## src/rtl/mem_access_unit_pkg.sv

```systemverilog
// -----------------------------------------------------------------------------
// mem_access_unit_pkg
// Shared types for the memory access unit: data/address widths, the access
// size encoding and the controller state encoding. Also provides the
// alignment rule used by the optional misalignment check
// (MEM_ACCESS_MISALIGN_CHECK_EN).
// -----------------------------------------------------------------------------
package mem_access_unit_pkg;

   localparam int unsigned DATA_WIDTH = 32;
   localparam int unsigned ADDR_WIDTH = 32;

   typedef logic [DATA_WIDTH-1:0] DataPath;
   typedef logic [ADDR_WIDTH-1:0] DataAddrPath;

   typedef enum logic [1:0] {
      SizeByte = 2'd0,
      SizeHalf = 2'd1,
      SizeWord = 2'd2
   } MemAccessSize;

   typedef enum logic [1:0] {
      StIdle,
      StLoadWait,
      StRmwRead,
      StRmwWrite
   } mau_state_e;

   // A WORD needs a 4-byte aligned address, a HALF a 2-byte aligned one.
   function automatic logic is_misaligned(logic [1:0] size, logic [1:0] off);
      return ((size == SizeWord) && (off != 2'b00)) ||
             ((size == SizeHalf) && off[0]);
   endfunction

endpackage

```

## src/rtl/mem_access_unit_lane_align.sv

```systemverilog
// -----------------------------------------------------------------------------
// mem_lane_align
// Purely combinational little-endian lane handling for the memory access unit.
//   word_i  : word read from data memory
//   wdata_i : right-aligned store data
//   size_i  : access size (MemAccessSize encoding)
//   off_i   : byte offset within the word (addr[1:0])
//   sext_i  : 1 = sign-extend loads, 0 = zero-extend
//   load_o  : selected lane of word_i, extended to a full word
//   merge_o : word_i with the selected lane replaced by wdata_i's low bytes
// Byte lane = off_i, half lane = off_i[1]; a WORD ignores off_i entirely.
// -----------------------------------------------------------------------------
module mem_lane_align
   import mem_access_unit_pkg::*;
(
   input  logic [DATA_WIDTH-1:0] word_i,
   input  logic [DATA_WIDTH-1:0] wdata_i,
   input  logic [1:0]            size_i,
   input  logic [1:0]            off_i,
   input  logic                  sext_i,
   output logic [DATA_WIDTH-1:0] load_o,
   output logic [DATA_WIDTH-1:0] merge_o
);

   logic [7:0]  byte_sel;
   logic [15:0] half_sel;

   always_comb begin
      byte_sel = word_i[8*off_i +: 8];
      half_sel = off_i[1] ? word_i[31:16] : word_i[15:0];
      load_o   = word_i;
      merge_o  = wdata_i;
      case (size_i)
         SizeByte: begin
            load_o  = {{(DATA_WIDTH-8){sext_i & byte_sel[7]}}, byte_sel};
            merge_o = word_i;
            merge_o[8*off_i +: 8] = wdata_i[7:0];
         end
         SizeHalf: begin
            load_o  = {{(DATA_WIDTH-16){sext_i & half_sel[15]}}, half_sel};
            merge_o = word_i;
            if (off_i[1]) begin
               merge_o[31:16] = wdata_i[15:0];
            end else begin
               merge_o[15:0] = wdata_i[15:0];
            end
         end
         default: begin
            load_o  = word_i;
            merge_o = wdata_i;
         end
      endcase
   end

endmodule

```

## src/rtl/mem_access_unit.sv

```systemverilog
// -----------------------------------------------------------------------------
// mem_access_unit
// Byte/half/word load-store unit in front of a synchronous data memory that
// registers its address at posedge and returns the word the following cycle.
//   clk, rst (sync, active-low) ; req/we/size/signExt/addr/wdata : core request
//   busy     : high whenever the controller is not idle
//   done     : registered one-cycle completion pulse
//   rdata    : registered load result, held until the next load
//   misalign : error pulse with done (only with MEM_ACCESS_MISALIGN_CHECK_EN)
//   dmemAddr/dmemDataIn/dmemWrEnable/dmemDataOut : data memory port
// Latencies (acceptance to done): word store 1, load 2, sub-word store 3
// (read-modify-write).
// Optional feature macro: MEM_ACCESS_MISALIGN_CHECK_EN.
// -----------------------------------------------------------------------------
module mem_access_unit
   import mem_access_unit_pkg::*;
(
   input  logic                  clk,
   input  logic                  rst,
   input  logic                  req,
   input  logic                  we,
   input  logic [1:0]            size,
   input  logic                  signExt,
   input  logic [ADDR_WIDTH-1:0] addr,
   input  logic [DATA_WIDTH-1:0] wdata,
   output logic                  busy,
   output logic                  done,
   output logic [DATA_WIDTH-1:0] rdata,
   output logic                  misalign,
   output logic [ADDR_WIDTH-1:0] dmemAddr,
   output logic [DATA_WIDTH-1:0] dmemDataIn,
   output logic                  dmemWrEnable,
   input  logic [DATA_WIDTH-1:0] dmemDataOut
);

   mau_state_e            state_q, state_d;
   logic [ADDR_WIDTH-1:0] addr_q, addr_d;
   logic [1:0]            off_q, off_d;
   logic [1:0]            size_q, size_d;
   logic                  sext_q, sext_d;
   logic [DATA_WIDTH-1:0] wdata_q, wdata_d;
   logic [DATA_WIDTH-1:0] merged_q, merged_d;
   logic [DATA_WIDTH-1:0] rdata_q, rdata_d;
   logic                  done_q, done_d;
   logic                  bad_access;
   logic [DATA_WIDTH-1:0] lane_load;
   logic [DATA_WIDTH-1:0] lane_merge;

`ifdef MEM_ACCESS_MISALIGN_CHECK_EN
   logic misalign_q, misalign_d;
   assign bad_access = is_misaligned(size, addr[1:0]);
   assign misalign   = misalign_q;
`else
   assign bad_access = 1'b0;
   assign misalign   = 1'b0;
`endif

   mem_lane_align u_lane_align (
      .word_i  (dmemDataOut),
      .wdata_i (wdata_q),
      .size_i  (size_q),
      .off_i   (off_q),
      .sext_i  (sext_q),
      .load_o  (lane_load),
      .merge_o (lane_merge)
   );

   always_comb begin
      state_d      = state_q;
      addr_d       = addr_q;
      off_d        = off_q;
      size_d       = size_q;
      sext_d       = sext_q;
      wdata_d      = wdata_q;
      merged_d     = merged_q;
      rdata_d      = rdata_q;
      done_d       = 1'b0;
`ifdef MEM_ACCESS_MISALIGN_CHECK_EN
      misalign_d   = 1'b0;
`endif
      dmemAddr     = {addr[ADDR_WIDTH-1:2], 2'b00};
      dmemDataIn   = wdata;
      dmemWrEnable = 1'b0;

      unique case (state_q)
         StIdle: begin
            if (req) begin
               addr_d  = {addr[ADDR_WIDTH-1:2], 2'b00};
               off_d   = addr[1:0];
               size_d  = size;
               sext_d  = signExt;
               wdata_d = wdata;
               if (bad_access) begin
                  done_d  = 1'b1;
                  rdata_d = '0;
`ifdef MEM_ACCESS_MISALIGN_CHECK_EN
                  misalign_d = 1'b1;
`endif
               end else if (we && (size == SizeWord)) begin
                  dmemWrEnable = 1'b1;
                  done_d       = 1'b1;
               end else if (we) begin
                  // Sub-word store: the read issued here feeds the merge.
                  state_d = StRmwRead;
               end else begin
                  state_d = StLoadWait;
               end
            end
         end
         StLoadWait: begin
            dmemAddr = addr_q;
            rdata_d  = lane_load;
            done_d   = 1'b1;
            state_d  = StIdle;
         end
         StRmwRead: begin
            dmemAddr = addr_q;
            merged_d = lane_merge;
            state_d  = StRmwWrite;
         end
         StRmwWrite: begin
            dmemAddr     = addr_q;
            dmemDataIn   = merged_q;
            dmemWrEnable = 1'b1;
            done_d       = 1'b1;
            state_d      = StIdle;
         end
         default: state_d = StIdle;
      endcase

      // Reset aborts whatever is in flight, including a pending write.
      if (!rst) begin
         dmemWrEnable = 1'b0;
      end
   end

   always_ff @(posedge clk) begin
      if (!rst) begin
         state_q    <= StIdle;
         addr_q     <= '0;
         off_q      <= '0;
         size_q     <= '0;
         sext_q     <= 1'b0;
         wdata_q    <= '0;
         merged_q   <= '0;
         rdata_q    <= '0;
         done_q     <= 1'b0;
`ifdef MEM_ACCESS_MISALIGN_CHECK_EN
         misalign_q <= 1'b0;
`endif
      end else begin
         state_q    <= state_d;
         addr_q     <= addr_d;
         off_q      <= off_d;
         size_q     <= size_d;
         sext_q     <= sext_d;
         wdata_q    <= wdata_d;
         merged_q   <= merged_d;
         rdata_q    <= rdata_d;
         done_q     <= done_d;
`ifdef MEM_ACCESS_MISALIGN_CHECK_EN
         misalign_q <= misalign_d;
`endif
      end
   end

   assign busy  = (state_q != StIdle);
   assign done  = done_q;
   assign rdata = rdata_q;

endmodule

```

## config.mk

```make
export PLATFORM = ihp-sg13g2
export DESIGN_NAME = mem_access_unit
export DESIGN_NICKNAME = d
export VERILOG_FILES = /design/src/rtl/mem_access_unit_pkg.sv /design/src/rtl/mem_access_unit_lane_align.sv /design/src/rtl/mem_access_unit.sv
export SDC_FILE = /design/constraint.sdc
export NUM_CORES = 1
export LEC_CHECK = 0
export ABC_AREA = 1
export BUFFER_PORTS_ARGS = -buffer_cell sg13g2_buf_2
export CELL_PAD_IN_SITES_DETAIL_PLACEMENT = 1
export CELL_PAD_IN_SITES_GLOBAL_PLACEMENT = 1
export CORE_ASPECT_RATIO = 1.2
export CORE_UTILIZATION = 38
export DETAILED_ROUTE_END_ITERATION = 12
export PLACE_DENSITY = 0.79
export RECOVER_POWER = 100
export SLEW_MARGIN = 20
export SYNTH_ARGS = -nofsm -noshare
export SYNTH_HDL_FRONTEND = slang
export SYNTH_HIERARCHICAL = 1
export SYNTH_SLANG_ARGS = --single-unit
```

## constraint.sdc

```tcl
create_clock -name clk -period 1.1 [get_ports clk]
set_clock_uncertainty 0.15 [all_clocks]
set_input_delay 0.055 -clock clk [delete_from_list [all_inputs] [get_ports clk]]
set_output_delay 0.055 -clock clk [all_outputs]
set_load 0.01 [all_outputs]
```

==> results.json, run 1 <==
{
  "outcome": "complete, but fails checks",
  "violations": "negative hold slack, max-fanout violations, negative setup slack",
  "io-pin-count": 203,
  "finalSetupViolCount": 185,
  "antenna_left": 0,
  "fp.coreArea_um2": 39300,
  "critical_path_class": "flip-flop to output pin",
  "grt-ovfl-total": 0,
  "drv_slew": 0,
  "synth_cell_types": 25,
  "syn_inst": 1137,
  "fin_crit_sh_pct": 129,
  "p_leak_nw": 923,
  "cts_buffers": 49,
  "drt_iter0_drc": 850,
  "ys_ff_latch": 134,
  "drv_fanout": 1,
  "setup_ws_ns": -0.323,
  "rr_startpoint": "off_q[1]",
  "drc": 0,
  "hpwlAfterDp_mm": 33.3,
  "vias_per_cell": 5.77,
  "synth_area_um2": 15300,
  "nNetsFinal": 1878,
  "syn_avg_cell_area_um2": 13.4,
  "antenna_found_initial": 0,
  "wl_metal4_mm": 4.11,
  "finalPower_mw": 17.6,
  "worstHoldEndpoint": "done",
  "slew_headroom_pct": 90.2,
  "final_common_cell": "buf_2",
  "hold_start": "req",
  "rsz0062_at_grt": "true",
  "clock_path_buffers": 3,
  "io_buffers": 199,
  "n_antenna_cell": 0,
  "cp_max_fo": 8,
  "fin_crit_ns": 1.42,
  "grt_start_max_net_pins": 17,
  "fmax_mhz": 703,
  "holdWs_ns": -0.0166,
  "clkSlewWorstSetupHoldPaths_ns": 0.02,
  "most-common-layout-cells": "buf_2 (210), nor2_1 (178), nor2_2 (165)",
  "cts_sinks": 134,
  "firstDrtPassIters": 5,
  "start_util_pct": 38.9,
  "timing.rr.end": "merged_q[17]",
  "area_growth_syn_to_layout_pct": 64.6,
  "dieArea_um2": 55500,
  "grt.total_usage_pct": 12.1,
  "hp-class": "input pin to flip-flop",
  "p_per_area_nw_per_um2": 702,
  "synth_warnings": 4,
  "cp.required_ns": 0.89,
  "synth-seq-area-share_pct": 43.0,
  "pre_cts_ws_ns": -0.172,
  "drive_gt1_share_pct": 40.5,
  "die_x_um": 218,
  "arrival_ns": 1.22,
  "routabilityCongestion": 0.554,
  "holdPathStages": 7,
  "start_kind": "flip-flop",
  "dieHeight_um": 255,
  "metal2_length_mm": 31.4,
  "maxCapViolCount": 0,
  "reg2reg_depth": 11,
  "wl_per_cell_um": 32.0,
  "rows": 57,
  "wl_mm": 56.9,
  "vias": 10277,
  "tap_cells": 0,
  "h-tree-depth": 5,
  "peakVddDrop_mv": 21.0,
  "clk_latency_ns": 0.38,
  "tightestPinTransition_ns": 0.247,
  "grt_pass1_wl_mm": 77.2,
  "dr_wl_metal3_mm": 21.3,
  "cp-end-kind": "output pin",
  "hold_viol": 1,
  "tritoncts": "built",
  "cts-root-buf": "buf_8",
  "timing.reg2reg.setup_slack_ns": -0.25,
  "grt_pass1_vias": 10286
}
-- routing by layer --
| layer | track usage [%] | up-vias | part of all wire [%] |
|---|---|---|---|
| Metal1 | - | 4818 | - |
| Metal5 | 0 | - | 0.11 |
| Metal2 | 33.0 | 4978 | 55 |
| Metal4 | 0.896 | 13 | 7.2 |
| Metal3 | 16.6 | 468 | 37 |
-- what timing repair did --
action | in CTS | in global routing
endpoints found under the setup margin | 158 | 194
hold buffers | 102 | 2
gates resized for setup | 246 | 150
endpoints found under the hold margin | 133 | 7
setup buffers | 56 | 23
pin swaps | 139 | 65
-- final cells by class --
type | instances | area (um^2)
clock inverters | 6 | 32.7
repair buffers | 531 | 7680
fillers | 2622 | 14200
multi-input cells | 817 | 7730
flip-flops and latches | 134 | 6580
tie cells | 137 | 994
inverters | 105 | 613
clock buffers | 51 | 1520
-- synth_stat cells --
cell type / count / area, um^2
dfrbpq_1: 134 / 6560
nand3_1: 31 / 281
buf_2: 23 / 209
buf_16: 5 / 227
nand2_2: 50 / 544
tielo: 1 / 7.26
o21ai_1: 88 / 798
a22oi_1: 28 / 304
buf_8: 17 / 401
nand2b_1: 1 / 9.07
nand3b_1: 5 / 63.5
buf_1: 14 / 102
nor2_2: 67 / 729
a21oi_1: 66 / 599
inv_2: 4 / 29.0
nand2_1: 192 / 1390
tiehi: 1 / 7.26
nor2_1: 276 / 2000
buf_4: 20 / 290
nor3_2: 2 / 32.7
nand4_1: 9 / 98.0
inv_1: 99 / 539
inv_4: 2 / 21.8
nor3_1: 1 / 9.07
nor2b_1: 1 / 9.07
-- worst max path at each step --
stage,slack (ns),from,depth (start not counted),to
6_report,-0.32,state_q[0],6,dmemDataIn[5]
2_1_floorplan,-0.08,off_q[1],9,rdata[21]
3_3_place_gp,-0.12,off_q[0],8,merged_q[11]
4_1_cts,-0.27,state_q[1],6,dmemDataIn[31]
5_1_grt,-0.41,state_q[0],6,dmemAddr[30]
3_5_place_dp,-0.17,size_q[0],11,merged_q[15]
-- cell families (layout without fill, tap and decap cells) --
family	after synthesis	after routing	synth area share, %
DFF	134	134	43.0
and+or+nand+nor	635	635	33.9
other	2	137	0.0951
buffers and inverters	184	693	11.9
AOI/OAI and AO/OA	182	182	11.1
-- power breakdown --
| part | internal (mW) | switching, mW |
|---|---|---|
| registers | 7.15 | 0.269 |
| logic | 1.94 | 1.93 |
| clock network | 4.35 | 2.01 |
-- sequential cells by signal, summed over array words and instances (netlist names) --
register / cells
done: 1
state_q: 2
size_q: 2
off_q: 2
addr_q: 30
wdata_q: 32
sext_q: 1
rdata: 32
merged_q: 32
-- through the flow --
step	util, %	cells	setup TNS, ns	instance area (um^2)
5_1_grt	64.0	1781	-42.47	25100
4_1_cts	61.4	1767	-26.77	24100
6_report	64.0	1781	-32.84	25100
3_3_place_gp	48.3	1571	-4.26	19000
3_5_place_dp	48.3	1571	-7.09	19000
2_1_floorplan	-	1272	-1.72	16400
-- worst max-delay path, cell delays in order (launching register included) --
cell	delay [ns]
dfrbpq_2	0.22
nand2_2	0.10
buf_8	0.11
buf_16	0.08
buf_16	0.08
a21oi_1	0.13
buf_2	0.12
Note: power is estimated with default switching activity, not from simulation.
==> run 2: changes to the inputs <==
- ABC_AREA: 1 -> default
- CORE_UTILIZATION: 38 -> 39
==> results.json, run 2 <==
{
  "outcome": "complete, but fails checks",
  "violations": "max-fanout violations, negative setup slack",
  "yosys.area.top_type": "dfrbpq_1",
  "start_kind": "flip-flop",
  "netlist_top_cells_count": "nand2_1 (170), dfrbpq_1 (134), o21ai_1 (96)",
  "vias_per_cell": 6.16,
  "slew_headroom_pct": 89.0,
  "tightestPinTransition_ns": 0.275,
  "seqPwrFrac_pct": 43.7,
  "swShare_pct": 20.8,
  "wl_per_cell_um": 35.0,
  "grt-ovfl-total": 0,
  "timing.reg2reg.setup_slack_ns": -0.26,
  "drt_iter0_drc": 783,
  "synth_area_um2": 14500,
  "finalPower_mw": 16.2,
  "timing.rr.end": "merged_q[26]",
  "fmax_mhz": 694,
  "synth_cell_types": 29,
  "antenna_found_initial": 0,
  "hold_start": "addr[31]",
  "hp-class": "input pin to flip-flop",
  "power.share.clock_pct": 38.7,
  "ys_ff_latch": 134,
  "peakVddDrop_mv": 15.0,
  "grt.total_usage_pct": 12.6,
  "rr_startpoint": "off_q[1]",
  "cts-root-buf": "buf_8",
  "clk_latency_ns": 0.38,
  "final_common_cell": "buf_2",
  "nNetsFinal": 1625,
  "dieArea_um2": 51900,
  "combPwrFrac_pct": 17.6,
  "fin_crit_ns": 1.44,
  "start_util_pct": 39.7,
  "grt_pass1_wl_mm": 73.6,
  "nFillCells": 2361,
  "synth_compound_area_share_pct": 14.7,
  "dieHeight_um": 246,
  "arrival_ns": 1.24,
  "tritoncts": "built",
  "h-tree-depth": 5,
  "pre_cts_ws_ns": -0.194,
  "p_per_area_nw_per_um2": 697,
  "synth_warnings": 4,
  "clkSlewWorstSetupHoldPaths_ns": 0.02,
  "area_growth_syn_to_layout_pct": 60.3,
  "most-common-layout-cells": "buf_2 (207), tiehi (134), buf_1 (129)",
  "grt_start_max_net_pins": 17,
  "synth_flop_cell": "dfrbpq_1",
  "design_area_um2": 23200,
  "drive_gt1_share_pct": 30.3,
  "synth_area_leaders": "dfrbpq_1 (45%), mux2_1 (11%), nand2_1 (8.5%)",
  "total_switching_power_mw": 3.38,
  "tap_cells": 0,
  "fin_crit_sh_pct": 131,
  "firstDrtPassIters": 5,
  "fin_util_pct": 63.6,
  "cts_sinks": 134,
  "hpwlAfterDp_mm": 32.9,
  "synth_mux_area_share_pct": 11.1,
  "n_antenna_cell": 0,
  "routabilityCongestion": 0.541,
  "finalSetupTns_ns": -32.35,
  "cp.required_ns": 0.89,
  "fp.coreArea_um2": 36500,
  "setup_ws_ns": -0.341,
  "synth_comb_area_leader": "simple AND/OR/NAND/NOR gates",
  "critical_path_class": "flip-flop to output pin",
  "holdPathStages": 4,
  "die_x_um": 211,
  "cp-end-kind": "output pin",
  "rsz0062_at_grt": "true",
  "hold_viol": 0,
  "finalSetupViolCount": 175,
  "antenna_left": 0,
  "synth_simple_gate_area_share_pct": 20.4,
  "synth.most_common_cell": "nand2_1",
  "synthXorXnorAreaFrac_pct": 0,
  "synth_top_area_share_pct": 45.3,
  "p_leak_nw": 873,
  "p_int_mw": 12.8,
  "synth-seq-area-share_pct": 45.3,
  "grt_pass1_vias": 9361,
  "cp_max_fo": 6,
  "wl_mm": 53.4,
  "reg2reg_depth": 9,
  "vias": 9405,
  "drv_fanout": 1,
  "maxCapViolCount": 0,
  "worstHoldEndpoint": "addr_q[31]",
  "drv_slew": 0,
  "postPlaceCellArea_um2": 18200,
  "rows": 55,
  "io-pin-count": 203,
  "io_buffers": 199,
  "drc": 0,
  "clock_path_buffers": 3,
  "syn_inst": 904,
  "syn_avg_cell_area_um2": 16.0,
  "cts_buffers": 49
}
[run 2: cell types whose count changed in the layout (fill, tap and decap cells not counted), sizes merged, moves of 19 or more]
cell    delta
nand3     -30
nor2     -336
inv       -81
nand4     +59
nor2b     +19
mux2      +89
nand2     -71
nand2b    +67
[run 2: per-layer routing]
metal	routed length, um	global-route usage [%]	part of all wire [%]
Metal5	1	0	0.0019
Metal4	3730	1.14	7.0
Metal3	20200	16.8	38
Metal2	29500	34.4	55
[run 2: final cells by class]
cell class | instances | area [um^2] | area share [%]
clock buffer | 50 | 1510 | 6.51
clock inverter | 6 | 32.7 | 0.141
inverter | 24 | 160 | 0.687
multi-input combinational | 653 | 7150 | 30.8
sequential | 134 | 6580 | 28.3
tie | 137 | 994 | 4.28
timing repair buffer | 523 | 6800 | 29.3
[run 2: how the worst max path moves through the flow]
stage	slack, ns	depth (start not counted)	endpoint	from
CTS	-0.35	6	dmemAddr[28]	state_q[1]
global placement	-0.17	8	rdata[0]	off_q[1]
floorplan	-0.08	8	merged_q[21]	size_q[0]
detailed placement	-0.19	8	rdata[0]	off_q[1]
global route	-0.43	6	dmemDataIn[13]	state_q[1]
finish	-0.34	6	dmemAddr[14]	state_q[0]
[run 2: repair_timing]
item                       in CTS  in global routing
setup endpoints to repair     176                191
hold endpoints to repair      128                  0
pin swaps                      54                 74
gates resized for setup       122                102
setup buffers                  32                 20
hold buffers                  105                  0
cloned                          0                  0
[run 2: logic make-up (layout without fill, tap and decap cells)]
family,after synthesis,after routing
AOI/OAI and AO/OA,220,220
buffers and inverters,115,603
DFF,134,134
muxes,89,89
other,2,137
and+or+nand+nor,344,344
[run 2: metrics by stage]
step,cells,hold slack (ns)
after floorplan,1039,0.00544
after global placement,1322,0.0793
after detailed placement,1323,0.0831
after CTS,1515,0.0583
after global routing,1527,0.0687
final,1527,0.0876
[run 2: power by group through the flow]
stage / registers, mW / clock network (mW) / logic (mW)
after floorplan: 7.05 / 0 / 1.13
after global placement: 7.11 / 0 / 1.88
after detailed placement: 7.11 / 0 / 1.92
after CTS: 7.06 / 6.22 / 2.45
after global routing: 7.09 / 6.54 / 3.02
final: 7.07 / 6.27 / 2.85
[run 2: critical path: stages (launching register included)]
cell,delay [ns]
dfrbpq_2,0.19
nor2_2,0.12
buf_8,0.12
buf_16,0.08
buf_16,0.07
mux2_1,0.17
buf_2,0.10
==> run 3: changes to the inputs <==
- SKIP_CTS_REPAIR_TIMING: default -> 1
==> results.json, run 3 (same netlist as run 2, synthesis figures left out) <==
{
  "swShare_pct": 20.3,
  "tritoncts": "built",
  "antenna_found_initial": 0,
  "grt_pass1_vias": 8470,
  "tightestPinTransition_ns": 0.286,
  "outcome": "complete, but fails checks",
  "clock_path_buffers": 3,
  "seqPwrFrac_pct": 44.2,
  "drv_fanout": 1,
  "dieArea_um2": 51900,
  "pre_cts_ws_ns": -0.194,
  "drc": 0,
  "routabilityCongestion": 0.541,
  "p_int_mw": 12.7,
  "io-pin-count": 203,
  "total_switching_power_mw": 3.24,
  "start_util_pct": 39.7,
  "critical_path_class": "flip-flop to output pin",
  "arrival_ns": 1.29,
  "holdWs_ns": 0.0858,
  "rsz0062_at_grt": "true",
  "design_area_um2": 22900,
  "timing.reg2reg.setup_slack_ns": -0.28,
  "slew_headroom_pct": 88.6,
  "peakVddDrop_mv": 22.4,
  "cts_sinks": 134,
  "postPlaceCellArea_um2": 18200,
  "die_x_um": 211,
  "grt-ovfl-total": 0,
  "start_kind": "flip-flop",
  "h-tree-depth": 5,
  "p_per_area_nw_per_um2": 698,
  "grt_util_metal2_pct": 26.6,
  "cp-end-kind": "output pin",
  "tap_cells": 0,
  "rr_startpoint": "state_q[1]",
  "fp.coreArea_um2": 36500,
  "rows": 55,
  "combPwrFrac_pct": 17.0,
  "clk_latency_ns": 0.37,
  "drv_slew": 0,
  "reg2reg_depth": 10,
  "p_leak_nw": 891,
  "metal3_usage_pct": 15.6,
  "dieHeight_um": 246,
  "maxCapViolCount": 0,
  "fmax_mhz": 669,
  "vias_per_cell": 6.09,
  "grt_pass1_wl_mm": 61.5,
  "metal4_usage_pct": 0.565,
  "drt_iter0_drc": 744,
  "hpwlAfterDp_mm": 32.9,
  "grt.total_usage_pct": 10.4,
  "finalSetupViolCount": 191,
  "antenna_left": 0,
  "io_buffers": 199,
  "cp.required_ns": 0.89,
  "grt_start_max_net_pins": 17,
  "vias": 9228,
  "setup_ws_ns": -0.394,
  "hold_viol": 0,
  "area_growth_syn_to_layout_pct": 58.1,
  "cts_buffers": 49,
  "power.share.clock_pct": 38.8,
  "most-common-layout-cells": "buf_2 (199), tiehi (134), buf_1 (130)",
  "drive_gt1_share_pct": 29.1,
  "hold_start": "addr[31]",
  "final_common_cell": "buf_2",
  "n_antenna_cell": 0,
  "hp-class": "input pin to flip-flop",
  "holdPathStages": 4,
  "violations": "max-fanout violations, negative setup slack",
  "fin_crit_sh_pct": 136,
  "crit_path_start": "state_q[1]",
  "nNetsFinal": 1613,
  "wl_per_cell_um": 33.1,
  "clkSlewWorstSetupHoldPaths_ns": 0.03,
  "fin_util_pct": 62.7,
  "cts-root-buf": "buf_8",
  "grt-busiest-layer": "Metal2",
  "finalPower_mw": 16.0,
  "fin_crit_ns": 1.49,
  "cp_max_fo": 7,
  "wl_mm": 50.1,
  "firstDrtPassIters": 5
}
[run 3: path summary, 6_finish.rpt]
path | end
setup / recovery | dmemAddr[20]
hold / removal | addr_q[31]
setup reg to reg | wdata_q[25]
hold reg to reg | wdata_q[17]
[run 3: through the flow]
step                      TNS, ns  instances
after floorplan             -1.06       1039
after global placement      -4.31       1322
after detailed placement    -6.94       1323
after CTS                  -33.37       1379
after global routing       -48.85       1515
final                      -36.00       1515
[run 3: layout make-up]
cell class,count,area [um^2]
fill,2370,13600
multi-input combinational,653,7120
tie,137,994
clock buffer,50,1510
inverter,24,145
sequential,134,6580
clock inverter,6,32.7
timing repair buffer,511,6530
[run 3: worst max-delay path: stages, from the launching register on]
cell      delay (ns)
dfrbpq_2        0.19
nor2_2          0.16
buf_8           0.13
buf_16          0.08
buf_8           0.08
mux2_1          0.18
buf_2           0.10
[run 3: power by group through the flow]
stage / Clock, mW / Sequential [mW] / Combinational, mW
4_1_cts: 6.22 / 7.06 / 1.94
3_5_place_dp: 0 / 7.11 / 1.92
3_3_place_gp: 0 / 7.11 / 1.88
5_1_grt: 6.49 / 7.09 / 2.88
2_1_floorplan: 0 / 7.05 / 1.13
6_report: 6.20 / 7.07 / 2.71
[run 3: per-layer routing]
layer	wire, um	vias to the layer above
Metal2	27800	4470
Metal4	3170	6
Metal1	-	4353
Metal3	19200	399
Metal5	22	-
